`config.mk`:
```
export PLATFORM = asap7
export DESIGN_NAME = mips_main_ctrl_flat
export DESIGN_NICKNAME = d
export VERILOG_FILES = /design/src/rtl/mips_ctrl_pkg.sv /design/src/rtl/mips_main_ctrl_if.sv /design/src/rtl/mips_ctrl_outdec.sv /design/src/rtl/mips_main_ctrl.sv /design/src/flat_wrapper.sv
export SDC_FILE = /design/constraint.sdc
export NUM_CORES = 1
export LEC_CHECK = 0
export BUFFER_PORTS_ARGS = -buffer_cell BUFx3_ASAP7_75t_R
export CAP_MARGIN = 20
export CORE_UTILIZATION = 55
export CORNER = TC
export CTS_BUF_LIST = BUFx4_ASAP7_75t_R BUFx8_ASAP7_75t_R
export DETAILED_ROUTE_END_ITERATION = 16
export PLACE_DENSITY = 0.95
export SYNTH_ARGS = -nofsm -noshare
export SYNTH_HDL_FRONTEND = slang
export SYNTH_SLANG_ARGS = --single-unit
export TNS_END_PERCENT = 30
```
`constraint.sdc`:
```
# times in ps, capacitances in fF
create_clock -name clk -period 360 [get_ports clk]
set_input_delay 90 -clock clk [delete_from_list [all_inputs] [get_ports clk]]
set_output_delay 90 -clock clk [all_outputs]
set_load 2 [all_outputs]
```
`src/rtl/mips_ctrl_pkg.sv`:
```
// Shared types and encodings for the multicycle MIPS main controller:
// state codes, opcodes, mux-select encodings and the packed control word.
package mips_ctrl_pkg;

    typedef enum logic [3:0] {
        S_FETCH  = 4'd0,
        S_DECODE = 4'd1,
        S_MEMADR = 4'd2,
        S_MEMRD  = 4'd3,
        S_MEMWB  = 4'd4,
        S_MEMWR  = 4'd5,
        S_EXEC   = 4'd6,
        S_ALUWB  = 4'd7,
        S_BRANCH = 4'd8,
        S_ADDIEX = 4'd9,
        S_ADDIWB = 4'd10,
        S_JUMP   = 4'd11
    } state_t;

    localparam logic [5:0] OP_RTYPE = 6'b000000;
    localparam logic [5:0] OP_LW    = 6'b100011;
    localparam logic [5:0] OP_SW    = 6'b101011;
    localparam logic [5:0] OP_BEQ   = 6'b000100;
    localparam logic [5:0] OP_ADDI  = 6'b001000;
    localparam logic [5:0] OP_J     = 6'b000010;

    localparam logic [1:0] SRCB_REG     = 2'b00;
    localparam logic [1:0] SRCB_FOUR    = 2'b01;
    localparam logic [1:0] SRCB_IMM     = 2'b10;
    localparam logic [1:0] SRCB_IMM_SH2 = 2'b11;

    localparam logic [1:0] ALU_ADD   = 2'b00;
    localparam logic [1:0] ALU_SUB   = 2'b01;
    localparam logic [1:0] ALU_FUNCT = 2'b10;

    localparam logic [1:0] PCSRC_ALU    = 2'b00;
    localparam logic [1:0] PCSRC_ALUOUT = 2'b01;
    localparam logic [1:0] PCSRC_JUMP   = 2'b10;

    typedef struct packed {
        logic       pc_write;
        logic       pc_write_cond;
        logic       i_or_d;
        logic       mem_read;
        logic       mem_write;
        logic       ir_write;
        logic       mem_to_reg;
        logic       reg_dst;
        logic       reg_write;
        logic       alu_src_a;
        logic [1:0] alu_src_b;
        logic [1:0] alu_op;
        logic [1:0] pc_source;
    } ctrl_t;

    // Control word held while in reset: every enable off, selects parked at their FETCH values.
    function automatic ctrl_t reset_ctrl();
        ctrl_t c;
        c           = '0;
        c.alu_src_b = SRCB_FOUR;
        c.alu_op    = ALU_ADD;
        c.pc_source = PCSRC_ALU;
        return c;
    endfunction

endpackage

```
`src/rtl/mips_main_ctrl_if.sv`:
```
// Controller <-> datapath signal bundle. master = controller side, slave = datapath side.
interface mips_main_ctrl_if #(
    parameter int OPW = 6,
    parameter int STW = 4
);
    logic [OPW-1:0] opcode;
    logic           mem_ready;
    logic           pc_write;
    logic           pc_write_cond;
    logic           i_or_d;
    logic           mem_read;
    logic           mem_write;
    logic           ir_write;
    logic           mem_to_reg;
    logic           reg_dst;
    logic           reg_write;
    logic           alu_src_a;
    logic [1:0]     alu_src_b;
    logic [1:0]     alu_op;
    logic [1:0]     pc_source;
    logic           illegal_op;
    logic [STW-1:0] state_o;

    // Memory handshake: a request (mem_read/mem_write) is held stable until the cycle mem_ready=1 completes it.
    modport master (
        input  opcode, mem_ready,
        output pc_write, pc_write_cond, i_or_d, mem_read, mem_write, ir_write,
               mem_to_reg, reg_dst, reg_write, alu_src_a, alu_src_b, alu_op,
               pc_source, illegal_op, state_o
    );

    modport slave (
        output opcode, mem_ready,
        input  pc_write, pc_write_cond, i_or_d, mem_read, mem_write, ir_write,
               mem_to_reg, reg_dst, reg_write, alu_src_a, alu_src_b, alu_op,
               pc_source, illegal_op, state_o
    );
endinterface

```
`src/rtl/mips_ctrl_outdec.sv`:
```
// Combinational state -> control-word decoder. Only the FETCH-cycle IR/PC loads look at mem_ready.
module mips_ctrl_outdec
    import mips_ctrl_pkg::*;
(
    input  state_t   state,
    input  logic     mem_ready,
    output ctrl_t    ctrl
);

    always_comb begin
        ctrl = '0;
        case (state)
            S_FETCH: begin
                ctrl.mem_read  = 1'b1;
                ctrl.i_or_d    = 1'b0;
                ctrl.alu_src_a = 1'b0;
                ctrl.alu_src_b = SRCB_FOUR;
                ctrl.alu_op    = ALU_ADD;
                ctrl.pc_source = PCSRC_ALU;
                ctrl.ir_write  = mem_ready;
                ctrl.pc_write  = mem_ready;
            end
            S_DECODE: begin
                ctrl.alu_src_a = 1'b0;
                ctrl.alu_src_b = SRCB_IMM_SH2;
                ctrl.alu_op    = ALU_ADD;
            end
            S_MEMADR, S_ADDIEX: begin
                ctrl.alu_src_a = 1'b1;
                ctrl.alu_src_b = SRCB_IMM;
                ctrl.alu_op    = ALU_ADD;
            end
            S_MEMRD: begin
                ctrl.mem_read = 1'b1;
                ctrl.i_or_d   = 1'b1;
            end
            S_MEMWB: begin
                ctrl.reg_write  = 1'b1;
                ctrl.reg_dst    = 1'b0;
                ctrl.mem_to_reg = 1'b1;
            end
            S_MEMWR: begin
                ctrl.mem_write = 1'b1;
                ctrl.i_or_d    = 1'b1;
            end
            S_EXEC: begin
                ctrl.alu_src_a = 1'b1;
                ctrl.alu_src_b = SRCB_REG;
                ctrl.alu_op    = ALU_FUNCT;
            end
            S_ALUWB: begin
                ctrl.reg_write  = 1'b1;
                ctrl.reg_dst    = 1'b1;
                ctrl.mem_to_reg = 1'b0;
            end
            S_BRANCH: begin
                ctrl.alu_src_a     = 1'b1;
                ctrl.alu_src_b     = SRCB_REG;
                ctrl.alu_op        = ALU_SUB;
                ctrl.pc_write_cond = 1'b1;
                ctrl.pc_source     = PCSRC_ALUOUT;
            end
            S_ADDIWB: begin
                ctrl.reg_write  = 1'b1;
                ctrl.reg_dst    = 1'b0;
                ctrl.mem_to_reg = 1'b0;
            end
            S_JUMP: begin
                ctrl.pc_write  = 1'b1;
                ctrl.pc_source = PCSRC_JUMP;
            end
            default: ctrl = '0;
        endcase
    end

endmodule

```
`src/rtl/mips_main_ctrl.sv`:
```
// Multicycle MIPS main control FSM: state register, opcode-driven next state,
// and reset gating of the decoded control word.
module mips_main_ctrl
    import mips_ctrl_pkg::*;
#(
    parameter int OPW = 6,
    parameter int STW = 4
) (
    input  logic             clk,
    input  logic             rst_n,
    mips_main_ctrl_if.master bus
);

    state_t state;
    state_t state_next;
    logic   illegal;
    ctrl_t  word;
    ctrl_t  ctrl_out;
    logic   illegal_out;

    always_ff @(posedge clk or negedge rst_n) begin
        if (!rst_n) begin
            state <= S_FETCH;
        end else begin
            state <= state_next;
        end
    end

    always_comb begin
        state_next = S_FETCH;
        illegal    = 1'b0;
        case (state)
            S_FETCH:  state_next = bus.mem_ready ? S_DECODE : S_FETCH;
            S_DECODE: begin
                case (bus.opcode)
                    OPW'(OP_RTYPE):        state_next = S_EXEC;
                    OPW'(OP_LW), OPW'(OP_SW): state_next = S_MEMADR;
                    OPW'(OP_BEQ):          state_next = S_BRANCH;
                    OPW'(OP_ADDI):         state_next = S_ADDIEX;
                    OPW'(OP_J):            state_next = S_JUMP;
                    default: begin
                        state_next = S_FETCH;
                        illegal    = 1'b1;
                    end
                endcase
            end
            // Only lw and sw reach MEMADR, so anything other than sw is a load.
            S_MEMADR: state_next = (bus.opcode == OPW'(OP_SW)) ? S_MEMWR : S_MEMRD;
            S_MEMRD:  state_next = bus.mem_ready ? S_MEMWB : S_MEMRD;
            S_MEMWB:  state_next = S_FETCH;
            S_MEMWR:  state_next = bus.mem_ready ? S_FETCH : S_MEMWR;
            S_EXEC:   state_next = S_ALUWB;
            S_ALUWB:  state_next = S_FETCH;
            S_BRANCH: state_next = S_FETCH;
            S_ADDIEX: state_next = S_ADDIWB;
            S_ADDIWB: state_next = S_FETCH;
            S_JUMP:   state_next = S_FETCH;
            default:  state_next = S_FETCH;
        endcase
    end

    mips_ctrl_outdec u_outdec (
        .state     (state),
        .mem_ready (bus.mem_ready),
        .ctrl      (word)
    );

    // FETCH would otherwise request memory during reset; hold every enable off until release.
    always_comb begin
        ctrl_out    = word;
        illegal_out = illegal;
        if (!rst_n) begin
            ctrl_out    = reset_ctrl();
            illegal_out = 1'b0;
        end
    end

    assign bus.pc_write      = ctrl_out.pc_write;
    assign bus.pc_write_cond = ctrl_out.pc_write_cond;
    assign bus.i_or_d        = ctrl_out.i_or_d;
    assign bus.mem_read      = ctrl_out.mem_read;
    assign bus.mem_write     = ctrl_out.mem_write;
    assign bus.ir_write      = ctrl_out.ir_write;
    assign bus.mem_to_reg    = ctrl_out.mem_to_reg;
    assign bus.reg_dst       = ctrl_out.reg_dst;
    assign bus.reg_write     = ctrl_out.reg_write;
    assign bus.alu_src_a     = ctrl_out.alu_src_a;
    assign bus.alu_src_b     = ctrl_out.alu_src_b;
    assign bus.alu_op        = ctrl_out.alu_op;
    assign bus.pc_source     = ctrl_out.pc_source;
    assign bus.illegal_op    = illegal_out;
    assign bus.state_o       = STW'(state);

endmodule

```
`src/flat_wrapper.sv`:
```
// flat-port wrapper written by rule: the top's interface ports become plain ports
module mips_main_ctrl_flat import mips_ctrl_pkg::*;
#(
    parameter int OPW = 6,
    parameter int STW = 4
)
  (clk, rst_n, bus_opcode, bus_mem_ready, bus_pc_write, bus_pc_write_cond, bus_i_or_d, bus_mem_read, bus_mem_write, bus_ir_write, bus_mem_to_reg, bus_reg_dst, bus_reg_write, bus_alu_src_a, bus_alu_src_b, bus_alu_op, bus_pc_source, bus_illegal_op, bus_state_o);
  mips_main_ctrl_if #(.OPW(OPW), .STW(STW)) bus_i ();
  input  logic clk;
  input  logic rst_n;
  input wire logic [$bits(bus_i.opcode)-1:0] bus_opcode;
  input wire logic [$bits(bus_i.mem_ready)-1:0] bus_mem_ready;
  output wire logic [$bits(bus_i.pc_write)-1:0] bus_pc_write;
  output wire logic [$bits(bus_i.pc_write_cond)-1:0] bus_pc_write_cond;
  output wire logic [$bits(bus_i.i_or_d)-1:0] bus_i_or_d;
  output wire logic [$bits(bus_i.mem_read)-1:0] bus_mem_read;
  output wire logic [$bits(bus_i.mem_write)-1:0] bus_mem_write;
  output wire logic [$bits(bus_i.ir_write)-1:0] bus_ir_write;
  output wire logic [$bits(bus_i.mem_to_reg)-1:0] bus_mem_to_reg;
  output wire logic [$bits(bus_i.reg_dst)-1:0] bus_reg_dst;
  output wire logic [$bits(bus_i.reg_write)-1:0] bus_reg_write;
  output wire logic [$bits(bus_i.alu_src_a)-1:0] bus_alu_src_a;
  output wire logic [$bits(bus_i.alu_src_b)-1:0] bus_alu_src_b;
  output wire logic [$bits(bus_i.alu_op)-1:0] bus_alu_op;
  output wire logic [$bits(bus_i.pc_source)-1:0] bus_pc_source;
  output wire logic [$bits(bus_i.illegal_op)-1:0] bus_illegal_op;
  output wire logic [$bits(bus_i.state_o)-1:0] bus_state_o;
  assign bus_i.opcode = bus_opcode;
  assign bus_i.mem_ready = bus_mem_ready;
  assign bus_pc_write = bus_i.pc_write;
  assign bus_pc_write_cond = bus_i.pc_write_cond;
  assign bus_i_or_d = bus_i.i_or_d;
  assign bus_mem_read = bus_i.mem_read;
  assign bus_mem_write = bus_i.mem_write;
  assign bus_ir_write = bus_i.ir_write;
  assign bus_mem_to_reg = bus_i.mem_to_reg;
  assign bus_reg_dst = bus_i.reg_dst;
  assign bus_reg_write = bus_i.reg_write;
  assign bus_alu_src_a = bus_i.alu_src_a;
  assign bus_alu_src_b = bus_i.alu_src_b;
  assign bus_alu_op = bus_i.alu_op;
  assign bus_pc_source = bus_i.pc_source;
  assign bus_illegal_op = bus_i.illegal_op;
  assign bus_state_o = bus_i.state_o;
  mips_main_ctrl #(.OPW(OPW), .STW(STW)) u_core (.clk(clk), .rst_n(rst_n), .bus(bus_i));
endmodule
```
Word-level counts from Yosys, hierarchy flattened:

Cells that the tools add are included.

* register bits after elaboration: 4
* latch bits: 0
* RAM bits: 0
* ROM bits: 0
* output and inout port bits: 21
* word-level logic and storage cells: 43
* memories: 0

* add/subtract/negate cells: 0
* multiply operators: 0
* divide/modulo/power cells: 0
* magnitude comparators: 0
* equal/unequal tests: 16
* shift-type cells: 0
* muxes and demuxes: 19
* bitwise gates (word level): 0
* reduce and logical (&&, ||, !) cells: 7

Operators by type and width (number)
* one-hot mux 4 bit (7 select lines): 1
* one-hot mux 5 bit (5 select lines): 1
* one-hot mux 4 bit (5 select lines): 1
* equality test 4 x 3 -> 1 bit, second input constant: 4
* equality test 4 bit, second input constant: 4
* two-way mux 16 bit: 1
* equality test 6 bit, second input constant: 2
* two-way mux 1 bit: 9
* two-way mux 3 bit: 3
* one-hot mux 3 bit (3 select lines): 1
* equality test 4 x 2 -> 1 bit, second input constant: 2
* OR reduction 2 bit: 4
* equality test 6 x 2 -> 1 bit, second input constant: 1
* equality test 6 x 3 -> 1 bit, second input constant: 1
* equality test 6 x 4 -> 1 bit, second input constant: 1
* logical NOT 6 bit: 1
* OR reduction 6 bit: 1
* equality test 4 x 1 -> 1 bit, second input constant: 1
* logical NOT 4 bit: 1
* one-hot mux 2 bit (2 select lines): 1
* one-hot mux 1 bit (2 select lines): 1

Logic depth before layout (Yosys ltp):

Gate-level depths: netlist of run 1.

* depth in word-level cells: 5
* gate-level depth with buffers: 5
* depth with buffers taken out: 4

Hierarchy:

Synthesis of run 1 repeated with hierarchy kept, for this count alone.

* cells, all modules: 105
* area total of the unflattened synthesis: 11.183 um^2

Modules (own cells, without submodules)
* mips_main_ctrl: instances 1, cells each 69, area an instance 7.684 um^2, sequential area each 1.516 um^2
* mips_ctrl_outdec: instances 1, cells each 36, area an instance 3.499 um^2, sequential area each 0.000 um^2

Least setup slack after synthesis of run 1:

Ideal clock, no wire load.

* path kind: input-to-output
* start point: input rst_n
* end point: output bus_alu_op[0]
* arrival: 207.5 ps
* data required time: 270.0 ps
* slack: 62.5 ps
* stages: 4
* path through: BUFx5 AND3x1 AND3x1 BUFx2

* longest elaborated chain between the ends: 1

RTL lines
* start: declaration: RTL line flat_wrapper.sv:10 `input logic rst_n;`
* two-way mux 16 bit: RTL line mips_main_ctrl.sv:72 `if (!rst_n) begin`
* end: declaration: RTL line flat_wrapper.sv:24 `output wire logic [$bits(bus_i.alu_op)-1:0] bus_alu_op;`

Every way passes these cells.

Worst setup path in the final report of run 1:

* start point: register u_core.state[1], in the netlist u_core.bus.state_o[1]
* end point: output bus_reg_write

* longest elaborated chain between the ends: 3
* elaborated cells on any way between the ends: 5

RTL lines
* start: declaration: RTL line mips_main_ctrl.sv:14 `state_t state;`
* start signal: assignment: RTL line mips_main_ctrl.sv:25 `state <= state_next;`
* equality test 4 bit / equality test 4 x 3 -> 1 bit (equally long branches): RTL line mips_ctrl_outdec.sv:12 `case (state)`
* one-hot mux 3 bit (3 select lines) (*): RTL line mips_ctrl_outdec.sv:12
* two-way mux 16 bit (*): RTL line mips_main_ctrl.sv:72
* end: declaration: RTL line flat_wrapper.sv:21 `output wire logic [$bits(bus_i.reg_write)-1:0] bus_reg_write;`

Mark *: on every way between the ends. The rest lies on a longest branch, timed or not.

==> results of run 1 <==
[logic make-up after synthesis]
family,after synthesis
compound gates,15
other cells,1
simple gates,45
buf+inv,15
flops,4
xor+xnor,3
[layout by cell type, fill, tap and decap left out, types with 2 or more instances in the layout]
master       instances
INVx1                3
BUFx4                3
BUFx3               33
OA21x2               3
OR4x1                3
NOR2x1               5
XNOR2x2              2
OA211x2              4
AO21x1               3
AND5x2               2
AND2x2               9
TIEHIx1              4
INVx2                3
AO221x1              2
DFFASRHQNx1          4
OR3x1                4
AND4x1               2
AND3x1              10
NAND2x1              4
[report_power, final]
group / switching, W / internal (W) / total [W]
Sequential: 0.00000266 / 0.0000148 / 0.0000175
Combinational: 0.0000516 / 0.0000502 / 0.000102
Clock: 0.00000523 / 0.0000148 / 0.0000200
Total: 0.0000595 / 0.0000798 / 0.000139
[routing by layer]
layer  up-vias  wire, um  global-route usage, %  share of wire [%]
M1         351         -                      -                  -
M2         440        65                   15.1                 31
M3          64       108                   15.4                 51
M4          19        24                   2.55                 11
M5           0        13                   2.85                6.1
M6           0         0                      0                  0
M7           -         0                      0                  0
[final timing paths]
check / startpoint / cells past startpoint / endpoint / slack [ps]
worst max-delay path: u_core.bus.state_o[1]$_DFF_PN0_ / 6 / bus_reg_write / 15
worst min-delay path: rst_n / 1 / u_core.bus.state_o[0]$_DFF_PN0_ / 44
worst max register to register: u_core.bus.state_o[1]$_DFF_PN0_ / 5 / u_core.bus.state_o[2]$_DFF_PN0_ / 137
worst min register to register: u_core.bus.state_o[0]$_DFF_PN0_ / 3 / u_core.bus.state_o[2]$_DFF_PN0_ / 105
max in group asynchronous: rst_n / 1 / u_core.bus.state_o[3]$_DFF_PN0_ / 305
min in group clk: bus_opcode[3] / 3 / u_core.bus.state_o[2]$_DFF_PN0_ / 81
[layout make-up]
class / instances / area share [%]
sequential: 4 / 11.5
tie: 4 / 1.33
clock buffer: 3 / 2.33
tap: 30 / 6.65
inverter: 8 / 4.10
multi-input combinational: 63 / 52.1
timing repair buffer: 33 / 22.0
[stage by stage]
stage | area (um2) | worst slack [ps] | total power (W) | utilization (%) | hold slack [ps]
after floorplan | 9.93 | 62.5 | 0.0000973 | - | 68.8
after global placement | 12.8 | 35.6 | 0.000118 | 76.3 | 89.2
after detailed placement | 12.8 | 35.0 | 0.000119 | 76.3 | 89.2
after CTS | 13.2 | 16.2 | 0.000140 | 78.1 | 43.1
after global routing | 13.2 | 9.54 | 0.000144 | 78.1 | 43.7
final | 13.2 | 14.6 | 0.000139 | 78.1 | 44.2
[worst reg2reg max path: cells and delay by family, from the launching register on]
kind / cells / stage delay [ps]
buffers and inverters: 2 / 60
AOI/OAI and AO/OA: 1 / 20
and+or+nand+nor: 2 / 64
DFF: 1 / 63
==> impl_results.md, run 1 <==
- Status: complete, no violations
- Worst-path clk slew: 10 ps
- Worst slew pin tran: 63.2 ps
- GRT overflow: 0
- CP top delay family: buffers and inverters
- Layout area overhead: 34.2%
- Buffers added on ports: 29
- First-pass GRT wire length: 355 um
- Share of layout cells above drive strength 1: 57.4%
- DRC violations left: 0
- Critical path required time: 270 ps
- Max stage delay on crit path: 63 ps
- RSZ-0062 raised after global routing: no
- Largest register FFs: 4
- Post-synth top area share: 15.5%
- Leakage: 13.4 nW
- Vias after detailed routing: 874
- Main combinational cell family by area after synthesis: simple AND/OR/NAND/NOR gates
- Die width: 6.22 um
- Root Driver: BUFx4
- Post-route clock period utilization: 95.9%
- Ys Warns: 1
- Clk_skew: 0.764 ps
- Crit end category: primary output
- Syn Area/Cell: 0.118 um2
- Layout filler cell count: 90
- Core Footprint: 16.8 um2
- Row cnt: 15
- Achievable frequency: 2900 MHz
- Simple-gate share of the synthesized area: 48.1%
- Commonest cells in the netlist: AND3x1, AND2x2, NOR2x1
- Mapped Area: 9.80 um2
- Inst Count DP: 142
- I/O pins: 30
- Initial core utilization: 58.2%
- Minimum period implied by the final worst setup slack: 345 ps
- Final Hold Fails: 0
- Top cell by count, worst path: BUFx3
- Clock Latency Late Sink: 44 ps
- Slowest CP cell: DFFASRHQNx1
- Crit Path Category: flip-flop to primary output
- GR Util All Layers: 7.39%
- Vias/cell: 6.03
- Min-Delay Path Class: input port to async pin
- Most frequent cell after synthesis: AND3x1
- Startpoint Class: flip-flop
- Inserted Clock Buffers: 3
- Synth area leader: DFFASRHQNx1
- Nets@finish: 126
- Die Ht: 6.22 um
- WL/cell: 1.46 um
- Final Slew Violations: 0
- CTS tree: built
- Max rail drop VDD: 0.00272 V
- CTS sink cnt: 4
- GP Congestion: 0.532
- Iteration count of the initial detailed-routing pass: 4
- Pin count of the biggest net entering global routing: 15
- Slew HR: 80.3%
- Post-synthesis adder-cell area fraction: 0%
- Area occupied by multi-input gates: 6.85 um2
- CP max FO: 12
- DP HPWL: 173 um
- Max-Cap Viols: 0
- CP arrival: 255 ps
- Sum Neg Setup Slack: 0 ps
- Storage element area: 1.52 um2
- CTS Buffer Depth: 2
- Routed WL: 212 um
- Vias in the first global route: 837
- Initial DRC Count: 35
- Post-Synthesis Cells: 83
- Ys flop type: DFFASRHQNx1
- Endpoints failing setup: 0
- Number of cells upsized or downsized after cts: 0
- Die Area: 38.7 um2
- Post-synthesis compound-gate area fraction: 17.0%
- Fin cells: 145
- Synth cell types: 32
- H-tree depth: 1
- CTS Hold Buffers Added: 0
- Cells along the critical path: BUFx3, INVx2, AND2x2, AND3x1, OA21x2, BUFx3
- Share of synthesized registers carrying an async set or reset: 100%
- Setup Fix Bufs, Post-CTS: 0
- Number of diodes: 0
- Sequential share of the synthesized area: 15.5%
- Antenna Nets Post-Route: 0
- Largest cells by area after synthesis: DFFASRHQNx1, AND3x1, AND2x2, AND5x2, BUFx6f
- Synthesis-stage register bit count: 4
- Critical path buffer and inverter count: 3
- Power per standard cell area: 10600 nW/um2
- Xor and xnor area share after synthesis: 4.91%
No activity file was read; power rests on OpenSTA's default activity.
==> inputs of run 2 (changes only) <==
--- a/config.mk
+++ b/config.mk
@@ -12,6 +12,7 @@
 export CTS_BUF_LIST = BUFx4_ASAP7_75t_R BUFx8_ASAP7_75t_R
 export DETAILED_ROUTE_END_ITERATION = 16
 export PLACE_DENSITY = 0.95
+export RECOVER_POWER = 50
 export SYNTH_ARGS = -nofsm -noshare
 export SYNTH_HDL_FRONTEND = slang
 export SYNTH_SLANG_ARGS = --single-unit
==> impl_results.md, run 2 (synthesized netlist as in run 1, its figures left out) <==
- Row cnt: 15 (unchanged)
- Vias/cell: 6.28 (+4.1%)
- Inserted Clock Buffers: 3 (unchanged)
- Root Driver: BUFx4
- Min-Delay Path Class: input port to async pin
- Worst slew pin tran: 63.4 ps (+0.217 ps)
- Die width: 6.22 um (unchanged)
- First-pass GRT wire length: 355 um (unchanged)
- Final core utilization: 77.4% (-0.69 points)
- Iteration count of the initial detailed-routing pass: 2 (-2)
- Minimum period implied by the final worst setup slack: 349 ps (+3.96 ps)
- Most frequent cells in the layout: BUFx3, AND3x1, AND2x2, BUFx2, NOR2x1
- Die Ht: 6.22 um (unchanged)
- Pin count of the biggest net entering global routing: 15 (unchanged)
- Buffers added on ports: 29 (unchanged)
- Worst setup margin: 10.7 ps (-3.96 ps)
- CTS tree: built
- Share of layout cells above drive strength 1: 57.4% (unchanged)
- Initial DRC Count: 38 (+8.6%)
- GP Congestion: 0.532 (unchanged)
- Number of diodes: 0 (unchanged)
- Final Hold Fails: 0 (unchanged)
- WL/cell: 1.49 um (+1.9%)
- Achievable frequency: 2860 MHz (-1.1%)
- Critical path required time: 270 ps (about the same)
- Number of cells upsized or downsized after cts: 0 (unchanged)
- Endpoints failing setup: 0 (unchanged)
- Commonest non-fill, non-tap cell in the layout: BUFx3
- Core Footprint: 16.8 um2 (unchanged)
- Vias in the first global route: 837 (unchanged)
- Power per standard cell area: 10500 nW/um2 (-0.45%)
- CTS sink cnt: 4 (unchanged)
- GRT overflow: 0 (unchanged)
- Layout area overhead: 33.0%
- Status: complete, no violations
- Leakage: 13.0 nW (-3.1%)
- Max rail drop VDD: 0.00264 V (-3.1%)
- H-tree depth: 1 (unchanged)
- Crit Path Category: flip-flop to primary output
- Worst-path clk slew: 10 ps (about the same)
- CTS Hold Buffers Added: 0 (unchanged)
- DRC violations left: 0 (unchanged)
- Clock Latency Late Sink: 44 ps (about the same)
- Max-Cap Viols: 0 (unchanged)
- Routed WL: 216 um (+1.9%)
- Crit end category: primary output
- Setup Fix Bufs, Post-CTS: 0 (unchanged)
- Vias after detailed routing: 910 (+4.1%)
- Slew HR: 80.2% (about the same)
- Die Area: 38.7 um2 (unchanged)
- CTS Buffer Depth: 2 (unchanged)
- Clk_skew: 0.740 ps (-0.0248 ps)
- Nets@finish: 126 (unchanged)
- Final Slew Violations: 0 (unchanged)
- Largest register FFs: 4 (unchanged)
- DP HPWL: 173 um (unchanged)
- DP Worst Slack: 35.0 ps (unchanged)
- Startpoint Class: flip-flop
- I/O pins: 30 (unchanged)
- GR Util All Layers: 7.39% (unchanged)
- Sum Neg Setup Slack: 0 ps (unchanged)
- Post-route clock period utilization: 97.0% (+1.1 points)
- CP max FO: 11 (-1)
- Layout filler cell count: 95 (+5.6%)
- CP arrival: 259 ps (+4 ps)
- Flop2flop setup slack: 135 ps (-2 ps)
- Antenna Nets Post-Route: 0 (unchanged)
- Initial core utilization: 58.2% (unchanged)
- RSZ-0062 raised after global routing: no
-- run 2: through the flow --
step | hold slack, ps | std cells | area (um2) | power (W)
6_report | 49.6 | 145 | 13.0 | 0.000137
5_1_grt | 49.6 | 145 | 13.0 | 0.000142
4_1_cts | 43.1 | 145 | 13.2 | 0.000140
3_5_place_dp | 89.2 | 142 | 12.8 | 0.000119
3_3_place_gp | 89.2 | 142 | 12.8 | 0.000118
2_1_floorplan | 68.8 | 86 | 9.93 | 0.0000973
-- run 2: metal layers --
layer / vias to the layer above / global-route usage, % / share of wire, % / wire length (um)
M3: 62 / 15.4 / 50 / 107
M2: 480 / 15.1 / 32 / 70
M5: 0 / 2.85 / 6.0 / 13
M6: 0 / 0 / 0 / 0
M1: 351 / - / - / -
M4: 17 / 2.55 / 12 / 25
M7: - / 0 / 0 / 0
-- run 2: power by group --
group | internal [W] | switching [W] | leakage (nW)
logic | 0.0000484 | 0.0000516 | 12.1
clock network | 0.0000148 | 0.00000527 | 0.358
registers | 0.0000148 | 0.00000258 | 0.610
total | 0.0000780 | 0.0000594 | 13.0
-- run 2: final timing paths --
path                                            startpoint                         endpoint  cells past startpoint
min                                                  rst_n  u_core.bus.state_o[1]$_DFF_PN0_                      1
max in group asynchronous                            rst_n  u_core.bus.state_o[0]$_DFF_PN0_                      1
min reg2reg                u_core.bus.state_o[0]$_DFF_PN0_  u_core.bus.state_o[2]$_DFF_PN0_                      3
min in group clk                             bus_opcode[1]  u_core.bus.state_o[2]$_DFF_PN0_                      3
max                        u_core.bus.state_o[2]$_DFF_PN0_                   bus_mem_to_reg                      5
max reg2reg                u_core.bus.state_o[1]$_DFF_PN0_  u_core.bus.state_o[2]$_DFF_PN0_                      5
-- run 2: worst max-delay path, stage by stage (launching register included) --
cell and delay, ps:
DFFASRHQNx1 62, BUFx2 41, INVx2 27, AND3x1 38, AND3x1 27, BUFx3 19
-- run 2: cell type report --
| cell class | instances | area (um2) | area share (%) |
|---|---|---|---|
| clock buffer | 3 | 0.306 | 2.35 |
| tap | 30 | 0.875 | 6.71 |
| tie | 4 | 0.175 | 1.34 |
| sequential | 4 | 1.52 | 11.6 |
| inverter | 8 | 0.539 | 4.14 |
| multi-input combinational | 63 | 6.85 | 52.6 |
| timing repair buffer | 33 | 2.77 | 21.3 |
